**config.mk**
```make
export PLATFORM = asap7
export DESIGN_NAME = pq_request_scheduler
export DESIGN_NICKNAME = d
export VERILOG_FILES = /design/src/rtl/pq_request_scheduler.sv
export SDC_FILE = /design/constraint.sdc
export NUM_CORES = 1
export LEC_CHECK = 0
export BUFFER_PORTS_ARGS = -buffer_cell BUFx4_ASAP7_75t_R
export CAP_MARGIN = 20
export CORE_ASPECT_RATIO = 0.5
export CORE_MARGIN = 1
export CORE_UTILIZATION = 58
export CORNER = BC
export DETAILED_ROUTE_END_ITERATION = 10
export GPL_ROUTABILITY_DRIVEN = 0
export HOLD_SLACK_MARGIN = 2.0
export PLACE_DENSITY = 0.82
export SLEW_MARGIN = 15
export SYNTH_ARGS = -nofsm -noshare
export SYNTH_HDL_FRONTEND = slang
export SYNTH_SLANG_ARGS = --single-unit
export TNS_END_PERCENT = 1
```
**constraint.sdc**
```tcl
# times in ps, capacitances in fF
create_clock -name CLK -period 265 [get_ports CLK]
set_clock_uncertainty 15 [all_clocks]
set_input_delay 53 -clock CLK [delete_from_list [all_inputs] [get_ports CLK]]
set_output_delay 53 -clock CLK [all_outputs]
set_load 1 [all_outputs]
```
**src/rtl/pq_request_scheduler.sv**
```systemverilog
// Push buffer plus issue scheduler in front of the register-tree priority queue.
// Latency: push -> o_q_wrt 2 cycles from idle/empty; pop -> m_pop_valid 1 cycle; ops spaced SETTLE_CYCLES+2.
// Backpressure: s_push_ready while the push buffer has room; s_pop_ready only in IDLE with a free slot and non-empty queue.

module pq_sched_fifo #(
  parameter int W     = 16,
  parameter int DEPTH = 4
) (
  input  logic         CLK,
  input  logic         RSTn,
  input  logic         wr_en,
  input  logic [W-1:0] wr_dat,
  input  logic         rd_en,
  output logic [W-1:0] rd_dat,
  output logic         full,
  output logic         empty
);
  localparam int PW = $clog2(DEPTH);
  localparam int CW = PW + 1;

  logic [W-1:0]  mem [DEPTH];
  logic [PW-1:0] wr_ptr;
  logic [PW-1:0] rd_ptr;
  logic [CW-1:0] count;
  logic          do_wr;
  logic          do_rd;

  assign do_wr  = wr_en && !full;
  assign do_rd  = rd_en && !empty;
  assign full   = (count == CW'(DEPTH));
  assign empty  = (count == '0);
  assign rd_dat = mem[rd_ptr];

  // Pointers wrap naturally (power-of-two depth); count tracks occupancy.
  always_ff @(posedge CLK or negedge RSTn) begin
    if (!RSTn) begin
      wr_ptr <= '0;
      rd_ptr <= '0;
      count  <= '0;
    end else begin
      if (do_wr) wr_ptr <= wr_ptr + 1'b1;
      if (do_rd) rd_ptr <= rd_ptr + 1'b1;
      case ({do_wr, do_rd})
        2'b10:   count <= count + 1'b1;
        2'b01:   count <= count - 1'b1;
        default: count <= count;
      endcase
    end
  end

  // Entry storage; contents are meaningless while the count says empty.
  always_ff @(posedge CLK) begin
    if (do_wr) mem[wr_ptr] <= wr_dat;
  end
endmodule

module pq_request_scheduler #(
  parameter int DATA_WIDTH    = 16,
  parameter int QUEUE_SIZE    = 128,
  parameter int FIFO_DEPTH    = 4,
  parameter int SETTLE_CYCLES = 8
) (
  input  logic                  CLK,
  input  logic                  RSTn,
  input  logic                  s_push_valid,
  output logic                  s_push_ready,
  input  logic [DATA_WIDTH-1:0] s_push_data,
  input  logic                  s_pop_valid,
  output logic                  s_pop_ready,
  output logic                  m_pop_valid,
  input  logic                  m_pop_ready,
  output logic [DATA_WIDTH-1:0] m_pop_data,
  output logic                  o_q_wrt,
  output logic                  o_q_read,
  output logic [DATA_WIDTH-1:0] o_q_data,
  input  logic                  i_q_full,
  input  logic                  i_q_empty,
  input  logic [DATA_WIDTH-1:0] i_q_data,
  output logic                  o_zero_drop,
  output logic                  o_busy
);
  localparam int SW = (SETTLE_CYCLES > 1) ? $clog2(SETTLE_CYCLES) : 1;

  // Reject configurations the pointer arithmetic and settle counter cannot handle.
  if (FIFO_DEPTH < 2 || (FIFO_DEPTH & (FIFO_DEPTH - 1)) != 0 ||
      SETTLE_CYCLES < 1 || QUEUE_SIZE < 1) begin : g_bad_params
    $error("pq_request_scheduler: invalid parameter set");
  end

  typedef enum logic [1:0] {IDLE, ISSUE, SETTLE} state_t;

  state_t                state;
  state_t                state_nxt;
  logic [SW-1:0]         settle_cnt;
  logic                  fifo_full;
  logic                  fifo_empty;
  logic [DATA_WIDTH-1:0] fifo_head;
  logic                  push_fire;
  logic                  push_zero;
  logic                  slot_free;
  logic                  replace_ok;
  logic                  push_ok;
  logic                  pop_ok;
  logic                  issue_wrt;
  logic                  issue_rd;
  logic                  deq;
  logic                  pop_take;

  assign s_push_ready = !fifo_full;
  assign push_fire    = s_push_valid && s_push_ready;
  assign push_zero    = (s_push_data == '0);
  assign slot_free    = !m_pop_valid || m_pop_ready;

  // Zero marks an empty queue slot, so zero pushes are swallowed here.
  pq_sched_fifo #(.W(DATA_WIDTH), .DEPTH(FIFO_DEPTH)) u_push_fifo (
    .CLK    (CLK),
    .RSTn   (RSTn),
    .wr_en  (push_fire && !push_zero),
    .wr_dat (s_push_data),
    .rd_en  (deq),
    .rd_dat (fifo_head),
    .full   (fifo_full),
    .empty  (fifo_empty)
  );

  assign replace_ok = s_pop_valid && slot_free && !fifo_empty && !i_q_empty;
  assign push_ok    = !fifo_empty && !i_q_full;
  assign pop_ok     = s_pop_valid && slot_free && !i_q_empty;

  assign s_pop_ready = pop_take;
  assign o_busy      = (state != IDLE) || !fifo_empty;

  // Issue decision (replace > push > pop) and the IDLE/ISSUE/SETTLE sequencing.
  always_comb begin
    state_nxt = state;
    issue_wrt = 1'b0;
    issue_rd  = 1'b0;
    deq       = 1'b0;
    pop_take  = 1'b0;
    case (state)
      IDLE: begin
        if (replace_ok) begin
          issue_wrt = 1'b1;
          issue_rd  = 1'b1;
          deq       = 1'b1;
          pop_take  = 1'b1;
          state_nxt = ISSUE;
        end else if (push_ok) begin
          issue_wrt = 1'b1;
          deq       = 1'b1;
          state_nxt = ISSUE;
        end else if (pop_ok) begin
          issue_rd  = 1'b1;
          pop_take  = 1'b1;
          state_nxt = ISSUE;
        end
      end
      ISSUE:   state_nxt = SETTLE;
      SETTLE:  if (settle_cnt == '0) state_nxt = IDLE;
      default: state_nxt = IDLE;
    endcase
  end

  // State register.
  always_ff @(posedge CLK or negedge RSTn) begin
    if (!RSTn) state <= IDLE;
    else       state <= state_nxt;
  end

  // Settle counter: loaded while leaving ISSUE, counts down through SETTLE.
  always_ff @(posedge CLK or negedge RSTn) begin
    if (!RSTn) begin
      settle_cnt <= '0;
    end else if (state == ISSUE) begin
      settle_cnt <= SW'(SETTLE_CYCLES - 1);
    end else if (state == SETTLE && settle_cnt != '0) begin
      settle_cnt <= settle_cnt - 1'b1;
    end
  end

  // Queue strobes last exactly the ISSUE cycle; write data holds the dequeued head.
  always_ff @(posedge CLK or negedge RSTn) begin
    if (!RSTn) begin
      o_q_wrt  <= 1'b0;
      o_q_read <= 1'b0;
      o_q_data <= '0;
    end else begin
      o_q_wrt  <= issue_wrt;
      o_q_read <= issue_rd;
      if (deq) o_q_data <= fifo_head;
    end
  end

  // Output slot: reload on an accepted pop, otherwise drain on consumer handshake.
  always_ff @(posedge CLK or negedge RSTn) begin
    if (!RSTn) begin
      m_pop_valid <= 1'b0;
      m_pop_data  <= '0;
    end else if (pop_take) begin
      m_pop_valid <= 1'b1;
      m_pop_data  <= i_q_data;
    end else if (m_pop_valid && m_pop_ready) begin
      m_pop_valid <= 1'b0;
    end
  end

  // One-cycle notice that an accepted zero push was discarded.
  always_ff @(posedge CLK or negedge RSTn) begin
    if (!RSTn) o_zero_drop <= 1'b0;
    else       o_zero_drop <= push_fire && push_zero;
  end
endmodule

```
==> results.py, run 1 <==
metrics = {
    "clock_tree": {
        "cts_tree": "built",
        "numCtsBuffers": 9,
        "clk-insertion-delay-late_ps": 50,
        "clk_pin_slew_worst_paths_ps": 23,
        "clockBufferDepth": 2,
        "root_buffer": "BUFx4",
        "h-tree-depth": 3,
        "post_cts_resized": 0,
        "clock_sinks": 112,
    },
    "synthesis": {
        "yosysSeqAreaShare": 0.492,
        "syn_avg_cell_area_sq_um": 0.139,
        "synth-async-reset-ratio": 0.429,
        "synth_area_leader_cell": "DFFHQNx1",
        "syn-cell-area_sq_um": 74.9,
        "synth.area.top_cells": "DFFHQNx1, DFFASRHQNx1, NAND2x1",
        "ys_seq_elements": 112,
        "yosysTopAreaCellShare": 0.249,
        "syn_inst": 538,
        "yosysUniqueCellTypes": 33,
        "synth_ff_type": "DFFHQNx1",
        "yosysMostFrequentCell": "NAND2x1",
        "ys_warn_count": 1,
        "synth_common_cells": "NAND2x1, INVx1, OA21x2",
    },
    "critical_path": {
        "critPathSlowestCell": "DFFASRHQNx1",
        "cp.arrival_ps": 186,
        "critPathRequiredTime_ps": 197,
        "crit_fanout": 11,
        "startpoint_type": "flop",
        "cp-end-kind": "output port",
        "path_cells": "OR2x2 -> AND5x2 -> BUFx4",
        "critPathMaxStageDelay_ps": 45,
        "worstSetupPathType": "flop to output port",
    },
    "cells_and_area": {
        "area_delta_synth_final_pct": 17.6,
        "nFillCells": 679,
        "num_antenna_cells": 0,
        "nNetsFinal": 712,
        "utilization": 0.701,
        "regArea_sq_um": 36.9,
        "multiInputGateArea_sq_um": 31.7,
        "drive_gt1_frac": 0.383,
    },
    "global_route": {
        "grt.total_usage": 0.0916,
        "grt_pass1_vias": 4446,
        "grt_start_max_net_pins": 49,
        "grt_overflow": 0,
        "grt_pass1_wl_microns": 2150,
    },
    "sta": {
        "finalHoldViolCount": 0,
        "drv_slew": 0,
        "setup_violations": 0,
        "fmax_mhz": 3940,
        "rsz0062_at_grt": "no",
        "relSlewSlack": 0.700,
        "post-route-min-period_ps": 254,
        "finalSetupTns_ps": 0,
        "finalCritPeriodShare": 0.958,
        "fin_ws_ps": 11.1,
        "worstMarginPinSlew_ps": 95.9,
    },
    "floorplan": {
        "die_w_microns": 18.1,
        "die_area_sq_um": 181,
        "dieHeight_microns": 10.0,
        "start_util": 0.597,
        "rows": 29,
        "ios": 78,
        "coreArea_sq_um": 126,
    },
    "placement": {
        "pre_cts_ws_ps": 29.5,
        "dp_hpwl_microns": 957,
        "portBuffers": 77,
    },
    "power": {
        "p_sw_mw": 1.11,
        "p_sw_frac": 0.335,
        "ir_drop_mv": 13.9,
        "powerDensity_nw_per_um2": 37500,
        "power_frac_clock": 0.098,
        "p_comb_frac": 0.478,
        "p_leak_nw": 49.0,
        "seq_power_share": 0.424,
        "p_int_mw": 2.20,
    },
    "route": {
        "drt_wl_total_microns": 1340,
        "routed_wire_length_per_instance_microns": 1.82,
        "m3WireLength_microns": 559,
        "postRouteAntennaNets": 0,
        "highest_layer": "M5",
        "m4_length_microns": 189,
        "route.detailed.drc": 0,
        "drt-initial-drc-count": 84,
        "wl_m2_microns": 555,
        "firstDrtPassIters": 4,
        "route.vias.total": 4948,
        "viasPerCell": 6.72,
    },
    "min_path": {
        "hp-class": "primary input to flop",
    },
    "status": {
        "status": "finished, final reports clean",
    },
    "flow_run": {
        "cap_violations": 0,
    },
}
## stage by stage
stage | instances | cell area [sq um] | power, mW | hold slack, ps
6_report | 736 | 88.1 | 3.31 | 4.49
4_1_cts | 723 | 87.1 | 3.31 | 3.11
3_5_place_dp | 704 | 85.3 | 2.99 | 29.8
5_1_grt | 736 | 88.1 | 3.42 | 2.30
2_1_floorplan | 585 | 77.0 | 2.70 | 21.1
3_3_place_gp | 704 | 85.3 | 2.97 | 29.8
## power groups by stage
stage | clock (mW) | combinational [mW] | sequential, mW
after global placement | 0 | 1.54 | 1.43
after floorplan | 0 | 1.31 | 1.38
final | 0.325 | 1.58 | 1.40
after CTS | 0.327 | 1.58 | 1.40
after global routing | 0.343 | 1.65 | 1.42
after detailed placement | 0 | 1.56 | 1.43
## state kept, by name (all words and copies together), names as in the netlist
name / flops
u_push_fifo.mem: 64
m_pop_data: 16
o_q_data: 16
settle_cnt: 3
u_push_fifo.count: 3
state: 2
u_push_fifo.rd_ptr: 2
u_push_fifo.wr_ptr: 2
m_pop_valid: 1
o_q_read: 1
o_q_wrt: 1
o_zero_drop: 1
## layout by cell type (no fill, tap or decap), drive strengths merged
cell       netlist  layout
AND2             2       2
AND3             4       4
AND4             3       3
AND5             1       1
AO21            23      23
AO211            4       4
AO22             2       2
AO31             1       1
AOI21            1       1
AOI221           1       1
BUF             29     117
DFFASRHQN       48      48
DFFHQN          64      64
INV             83      88
MAJ              1       1
NAND2          102     102
NOR2            20      20
OA21            81      81
OA211           34      34
OAI21            3       3
OR2              3       3
OR3             16      16
OR4              4       4
TIEHI            1      48
XNOR2            7       7
## worst max-delay path, delay by kind of cell (launching register included)
| family | cells | cell delay, ps |
|---|---|---|
| flip-flops | 1 | 45 |
| AND/OR/NAND/NOR | 2 | 63 |
| buffers and inverters | 1 | 27 |
## layout make-up
cell class                 instances  area share
sequential                       112       0.418
timing repair buffer             106       0.120
tap                               58      0.0192
multi-input combinational        313       0.359
clock inverter                     5     0.00414
tie                               48      0.0238
inverter                          83      0.0415
clock buffer                      11      0.0137
## per-layer routing
metal | vias to the layer above | global-route usage
M1 | 1955 | -
M2 | 2671 | 0.245
M3 | 281 | 0.155
M4 | 41 | 0.0310
M5 | 0 | 0.0214
M6 | 0 | 0
M7 | - | 0
## cell families (layout without fill, tap and decap cells)
family / Yosys count / in the layout / share of synthesized area
flip-flops: 112 / 112 / 0.492
buffers and inverters: 112 / 205 / 0.0847
adder cells (fa/ha/maj): 1 / 1 / 0.00175
AO/OA/AOI/OAI: 150 / 150 / 0.218
AND/OR/NAND/NOR: 155 / 155 / 0.187
other: 1 / 48 / 0.000584
XOR/XNOR: 7 / 7 / 0.0152
## worst paths after layout
kind	startpoint	end	slack [ps]	depth (start not counted)
min in group asynchronous	RSTn	m_pop_data[8]$_DFFE_PN0P_	10	2
min	i_q_data[11]	m_pop_data[11]$_DFFE_PN0P_	4	2
min reg2reg	u_push_fifo.mem[3][11]$_DFFE_PP_	u_push_fifo.mem[3][11]$_DFFE_PP_	31	2
max in group asynchronous	RSTn	o_q_data[1]$_DFFE_PN0P_	198	2
max reg2reg	u_push_fifo.count[0]$_DFFE_PN0P_	u_push_fifo.count[0]$_DFFE_PN0P_	43	6
max	m_pop_valid$_DFFE_PN0P_	s_pop_ready	11	3
## what timing repair did
item,CTS,global route
endpoints found under the hold margin,4,13
setup endpoints to repair,1,0
setup buffers,2,0
hold buffers,1,13
No activity file was read; power rests on OpenSTA's default activity.
==> run 2, diff against run 1 <==
BUFFER_PORTS_ARGS = -buffer_cell BUFx2_ASAP7_75t_R   (was -buffer_cell BUFx4_ASAP7_75t_R)
==> run 2 against run 1 <==
Net effect: worst setup slack gained 12 ps; cell area shrank 2.4%; first-iteration DRC count grew 25%; maximum frequency grew 5.0%; die area is the same; wire length grew 0.90%; flip-flop and latch count is the same; non-clock buffer count grew 1; critical path type unchanged; hold slack gained 0.96 ps; final cell count grew 0.14%.
==> results.py, run 2 (synthesis gave the netlist of run 1 again) <==
metrics = {
    "status": {
        "status": "finished, final reports clean",
    },
    "floorplan": {
        "die_w_microns": 18.1,
        "coreArea_sq_um": 126,
        "die_area_sq_um": 181,
        "ios": 78,
        "rows": 29,
        "dieHeight_microns": 10.0,
        "start_util": 0.597,
    },
    "clock_tree": {
        "numCtsBuffers": 9,
        "clk-insertion-delay-late_ps": 50,
        "root_buffer": "BUFx4",
        "clk_pin_slew_worst_paths_ps": 23,
        "h-tree-depth": 3,
        "cts_tree": "built",
        "cts_setup_buffers": 0,
        "clock_sinks": 112,
        "clockBufferDepth": 2,
    },
    "route": {
        "firstDrtPassIters": 4,
        "m3WireLength_microns": 584,
        "drt_wl_total_microns": 1350,
        "drt-initial-drc-count": 105,
        "viasPerCell": 6.74,
        "postRouteAntennaNets": 0,
        "route.vias.total": 4966,
        "m4_length_microns": 167,
        "route.detailed.drc": 0,
        "routed_wire_length_per_instance_microns": 1.83,
        "wl_m2_microns": 561,
    },
    "flow_run": {
        "cap_violations": 0,
    },
    "critical_path": {
        "crit_path_end": "o_busy",
        "crit_fanout": 6,
        "worstRegToRegCells": 6,
        "critPathMaxStageDelay_ps": 60,
        "startpoint_type": "flop",
        "critPathRequiredTime_ps": 197,
        "cp-end-kind": "output port",
        "reg2reg_from": "u_push_fifo.count[0]$_DFFE_PN0P_",
        "cp.arrival_ps": 174,
        "cp-startpoint": "u_push_fifo.count[0]$_DFFE_PN0P_",
        "worstSetupPathType": "flop to output port",
        "path_cells": "AND2x2 -> AND4x1 -> INVx1 -> BUFx2",
        "r2r_slack_ps": 44,
        "critPathSlowestCell": "DFFASRHQNx1",
        "reg2reg_to": "u_push_fifo.count[0]$_DFFE_PN0P_",
    },
    "cells_and_area": {
        "num_antenna_cells": 0,
        "layout_common_cells": "NAND2x1, BUFx2, INVx1, OA21x2, DFFHQNx1",
        "largest-register": "u_push_fifo.mem",
        "top_regs": "u_push_fifo.mem x64, m_pop_data x16, o_q_data x16",
        "drive_gt1_frac": 0.384,
        "mostFrequentLayoutCell": "NAND2x1",
        "area_delta_synth_final_pct": 14.8,
        "nFillCells": 650,
        "largest_reg_flops": 64,
        "nNetsFinal": 713,
        "regArea_sq_um": 36.9,
        "multiInputGateArea_sq_um": 31.7,
    },
    "sta": {
        "post-route-min-period_ps": 242,
        "drv_slew": 0,
        "setup_violations": 0,
        "worstMarginPinSlew_ps": 164,
        "finalSetupTns_ps": 0,
        "finalCritPeriodShare": 0.912,
        "finalHoldViolCount": 0,
        "relSlewSlack": 0.489,
        "fin_ws_ps": 23.3,
        "fmax_mhz": 4140,
        "rsz0062_at_grt": "no",
    },
    "power": {
        "p_sw_mw": 1.11,
        "ir_drop_mv": 12.3,
        "p_int_mw": 2.13,
        "p_leak_nw": 46.3,
        "p_sw_frac": 0.344,
        "powerDensity_nw_per_um2": 37700,
        "p_comb_frac": 0.468,
        "power_frac_clock": 0.104,
        "seq_power_share": 0.428,
        "totalPowerFinal_mw": 3.24,
    },
    "global_route": {
        "grt.total_usage": 0.0937,
        "grt_pass1_vias": 4568,
        "grt_start_max_net_pins": 52,
        "grt_pass1_wl_microns": 2190,
        "grt_overflow": 0,
    },
    "min_path": {
        "hp-class": "primary input to flop",
    },
    "placement": {
        "pre_cts_ws_ps": 31.8,
        "portBuffers": 77,
        "dp_hpwl_microns": 937,
    },
}
-- run 2: final cells by class --
cell class	instances	share of cell area
sequential	112	0.429
multi-input combinational	313	0.368
timing repair buffer	107	0.0975
inverter	83	0.0425
tie	48	0.0244
tap	58	0.0197
clock buffer	12	0.0149
clock inverter	4	0.00424
-- run 2: repair_timing --
action / in CTS / in global routing
hold endpoints to repair: 18 / 0
setup endpoints to repair: 0 / 0
resized for setup: 0 / 0
hold buffers: 18 / 0
-- run 2: critical path, delay by kind of cell (launching register included) --
family                 cells  cell delay [ps]
flip-flops                 1               60
AND/OR/NAND/NOR            2               45
buffers and inverters      2               20
-- run 2: how the worst min path moves through the flow --
stage | from | end | cells after the start
final | s_push_data[8] | u_push_fifo.mem[0][8]$_DFFE_PP_ | 2
after global routing | s_push_data[12] | u_push_fifo.mem[1][12]$_DFFE_PP_ | 2
after CTS | s_push_data[0] | u_push_fifo.mem[2][0]$_DFFE_PP_ | 2
after detailed placement | u_push_fifo.mem[1][3]$_DFFE_PP_ | u_push_fifo.mem[1][3]$_DFFE_PP_ | 2
after global placement | u_push_fifo.mem[1][5]$_DFFE_PP_ | u_push_fifo.mem[1][5]$_DFFE_PP_ | 2
after floorplan | RSTn | m_pop_data[0]$_DFFE_PN0P_ | 0
-- run 2: metrics by stage --
step	hold WS [ps]	cell area (sq um)	utilization	cells
6_report	5.45	86.0	0.685	737
5_1_grt	2.44	86.0	0.685	737
4_1_cts	4.50	86.0	0.685	737
3_5_place_dp	29.9	83.0	0.661	703
3_3_place_gp	29.9	83.0	0.661	703
2_1_floorplan	21.1	77.0	-	585
-- run 2: per-layer routing --
layer,part of all wire,GRT usage
M2,0.42,0.239
M6,0,0
M3,0.43,0.169
M4,0.12,0.0286
M7,0,0
M5,0.027,0.0228
-- run 2: power by group through the flow --
stage                     sequential (mW)  combinational [mW]  clock, mW
after floorplan                      1.38                1.31          0
after global placement               1.41                1.49          0
after detailed placement             1.41                1.51          0
after CTS                            1.39                1.52      0.338
after global routing                 1.41                1.59      0.354
final                                1.39                1.52      0.336
==> run 3, diff against run 2 <==
CELL_PAD_IN_SITES_DETAIL_PLACEMENT = 1   (was default)
CELL_PAD_IN_SITES_GLOBAL_PLACEMENT = 1   (was default)
CORE_UTILIZATION = 40   (was 58)
PLACE_DENSITY = 0.72   (was 0.82)
==> run 3 against run 2 <==
Net effect: final cell count is 2.3% higher; worst setup slack worse by 8.2 ps; flip-flop and latch count stayed put; power is 2.3% higher; count of clock-buffer cells in the layout stayed put; global-route usage is 2.0 points lower; sequential power hardly changed; register-to-register slack hardly changed; wire length is 9.9% higher; hold slack worse by 1.1 ps; non-clock buffer count is 5 higher; largest cell class unchanged.
==> results.py, run 3 (synthesis gave the netlist of run 1 again) <==
metrics = {
    "status": {
        "status": "finished, final reports clean",
    },
    "cells_and_area": {
        "mostFrequentLayoutCell": "NAND2x1",
        "layout_common_cells": "NAND2x1, BUFx2, INVx1, OA21x2, DFFHQNx1",
        "nFillCells": 1194,
        "nNetsFinal": 718,
        "regArea_sq_um": 36.9,
        "largest_reg_flops": 64,
        "drive_gt1_frac": 0.389,
        "utilization": 0.479,
        "num_antenna_cells": 0,
        "largest-register": "u_push_fifo.mem",
        "multiInputGateArea_sq_um": 31.7,
        "top_regs": "u_push_fifo.mem x64, m_pop_data x16, o_q_data x16",
        "area_delta_synth_final_pct": 16.4,
    },
    "global_route": {
        "grt_overflow": 0,
        "grt_pass1_vias": 4553,
        "grt.total_usage": 0.0736,
        "grt_start_max_net_pins": 49,
        "grt_pass1_wl_microns": 2340,
    },
    "critical_path": {
        "cp.arrival_ps": 182,
        "crit_fanout": 11,
        "worstSetupPathType": "flop to output port",
        "path_cells": "OR2x2 -> AND5x2 -> BUFx2",
        "worstRegToRegCells": 6,
        "critPathMaxStageDelay_ps": 45,
        "startpoint_type": "flop",
        "reg2reg_to": "u_push_fifo.count[0]$_DFFE_PN0P_",
        "cp-startpoint": "m_pop_valid$_DFFE_PN0P_",
        "cp-end-kind": "output port",
        "critPathRequiredTime_ps": 197,
        "r2r_slack_ps": 42,
        "reg2reg_from": "u_push_fifo.count[0]$_DFFE_PN0P_",
        "critPathSlowestCell": "DFFASRHQNx1",
        "crit_path_end": "s_pop_ready",
    },
    "clock_tree": {
        "clockBufferDepth": 2,
        "root_buffer": "BUFx4",
        "clk-insertion-delay-late_ps": 52,
        "clk_pin_slew_worst_paths_ps": 25,
        "numCtsBuffers": 9,
        "cts_tree": "built",
        "h-tree-depth": 3,
        "clock_sinks": 112,
        "cts_setup_buffers": 0,
    },
    "route": {
        "routed_wire_length_per_instance_microns": 1.97,
        "drt-initial-drc-count": 92,
        "route.vias.total": 5057,
        "firstDrtPassIters": 2,
        "postRouteAntennaNets": 0,
        "route.detailed.drc": 0,
        "drt_wl_total_microns": 1480,
        "viasPerCell": 6.71,
    },
    "power": {
        "p_leak_nw": 46.8,
        "ir_drop_mv": 7.03,
        "powerDensity_nw_per_um2": 38000,
        "totalPowerFinal_mw": 3.31,
    },
    "sta": {
        "setup_violations": 0,
        "post-route-min-period_ps": 250,
        "rsz0062_at_grt": "no",
        "finalHoldViolCount": 0,
        "worstMarginPinSlew_ps": 163,
        "fmax_mhz": 4000,
        "drv_slew": 0,
        "finalSetupTns_ps": 0,
        "finalCritPeriodShare": 0.943,
        "hold_ws_ps": 4.38,
        "relSlewSlack": 0.490,
    },
    "floorplan": {
        "dieHeight_microns": 11.7,
        "coreArea_sq_um": 182,
        "rows": 35,
        "ios": 78,
        "start_util": 0.411,
        "die_area_sq_um": 249,
        "die_w_microns": 21.4,
    },
    "flow_run": {
        "cap_violations": 0,
    },
    "min_path": {
        "hp-class": "primary input to flop",
        "hold_depth": 2,
    },
    "placement": {
        "portBuffers": 77,
        "dp_hpwl_microns": 1050,
    },
}
-- run 3: stage by stage --
stage,setup slack (ps),instances,area [sq um]
after floorplan,59.4,585,77.0
after global placement,36.4,717,83.4
after detailed placement,35.0,717,83.4
after CTS,11.5,751,87.0
after global routing,7.78,754,87.2
final,15.1,754,87.2
-- run 3: layout make-up --
| cell class | instances | share of cell area |
|---|---|---|
| Tap cell | 70 | 0.0234 |
| Multi-Input combinational cell | 313 | 0.363 |
| Sequential cell | 112 | 0.423 |
| Timing Repair Buffer | 112 | 0.0986 |
| Clock buffer | 12 | 0.0196 |
| Inverter | 83 | 0.0420 |
| Clock inverter | 4 | 0.00685 |
| Tie cell | 48 | 0.0241 |
-- run 3: how the worst min path moves through the flow --
stage,start,to,slack (ps)
global placement,u_push_fifo.mem[2][13]$_DFFE_PP_,u_push_fifo.mem[2][13]$_DFFE_PP_,30
finish,s_push_data[5],u_push_fifo.mem[0][5]$_DFFE_PP_,4
CTS,s_push_data[14],u_push_fifo.mem[1][14]$_DFFE_PP_,3
global route,s_push_data[5],u_push_fifo.mem[0][5]$_DFFE_PP_,2
floorplan,RSTn,m_pop_data[0]$_DFFE_PN0P_,21
detailed placement,u_push_fifo.mem[2][12]$_DFFE_PP_,u_push_fifo.mem[2][12]$_DFFE_PP_,30
-- run 3: per-layer routing --
layer	part of all wire	routed length (microns)	up-vias	track usage
M6	0	0	0	0
M4	0.077	114	51	0.0242
M1	-	-	1968	-
M5	0.026	39	0	0.0168
M7	0	0	-	0
M2	0.48	705	2812	0.188
M3	0.42	623	226	0.132
-- run 3: worst max-delay path: cells and delay by family, from the launching register on --
family,cells,cell delay (ps)
buf+inv,1,21
flops,1,45
simple gates,2,64
-- run 3: repair_timing --
| action | 4_1_cts | 5_1_grt |
|---|---|---|
| endpoints found under the hold margin | 18 | 7 |
| hold buffers | 18 | 3 |
| resized for setup | 0 | 0 |
-- run 3: power by group --
group	total (mW)	leakage (nW)	switching, mW	internal (mW)
combinational	1.51	30.2	0.656	0.857
clock	0.403	1.76	0.224	0.179
sequential	1.40	14.8	0.251	1.15
total	3.31	46.8	1.13	2.18
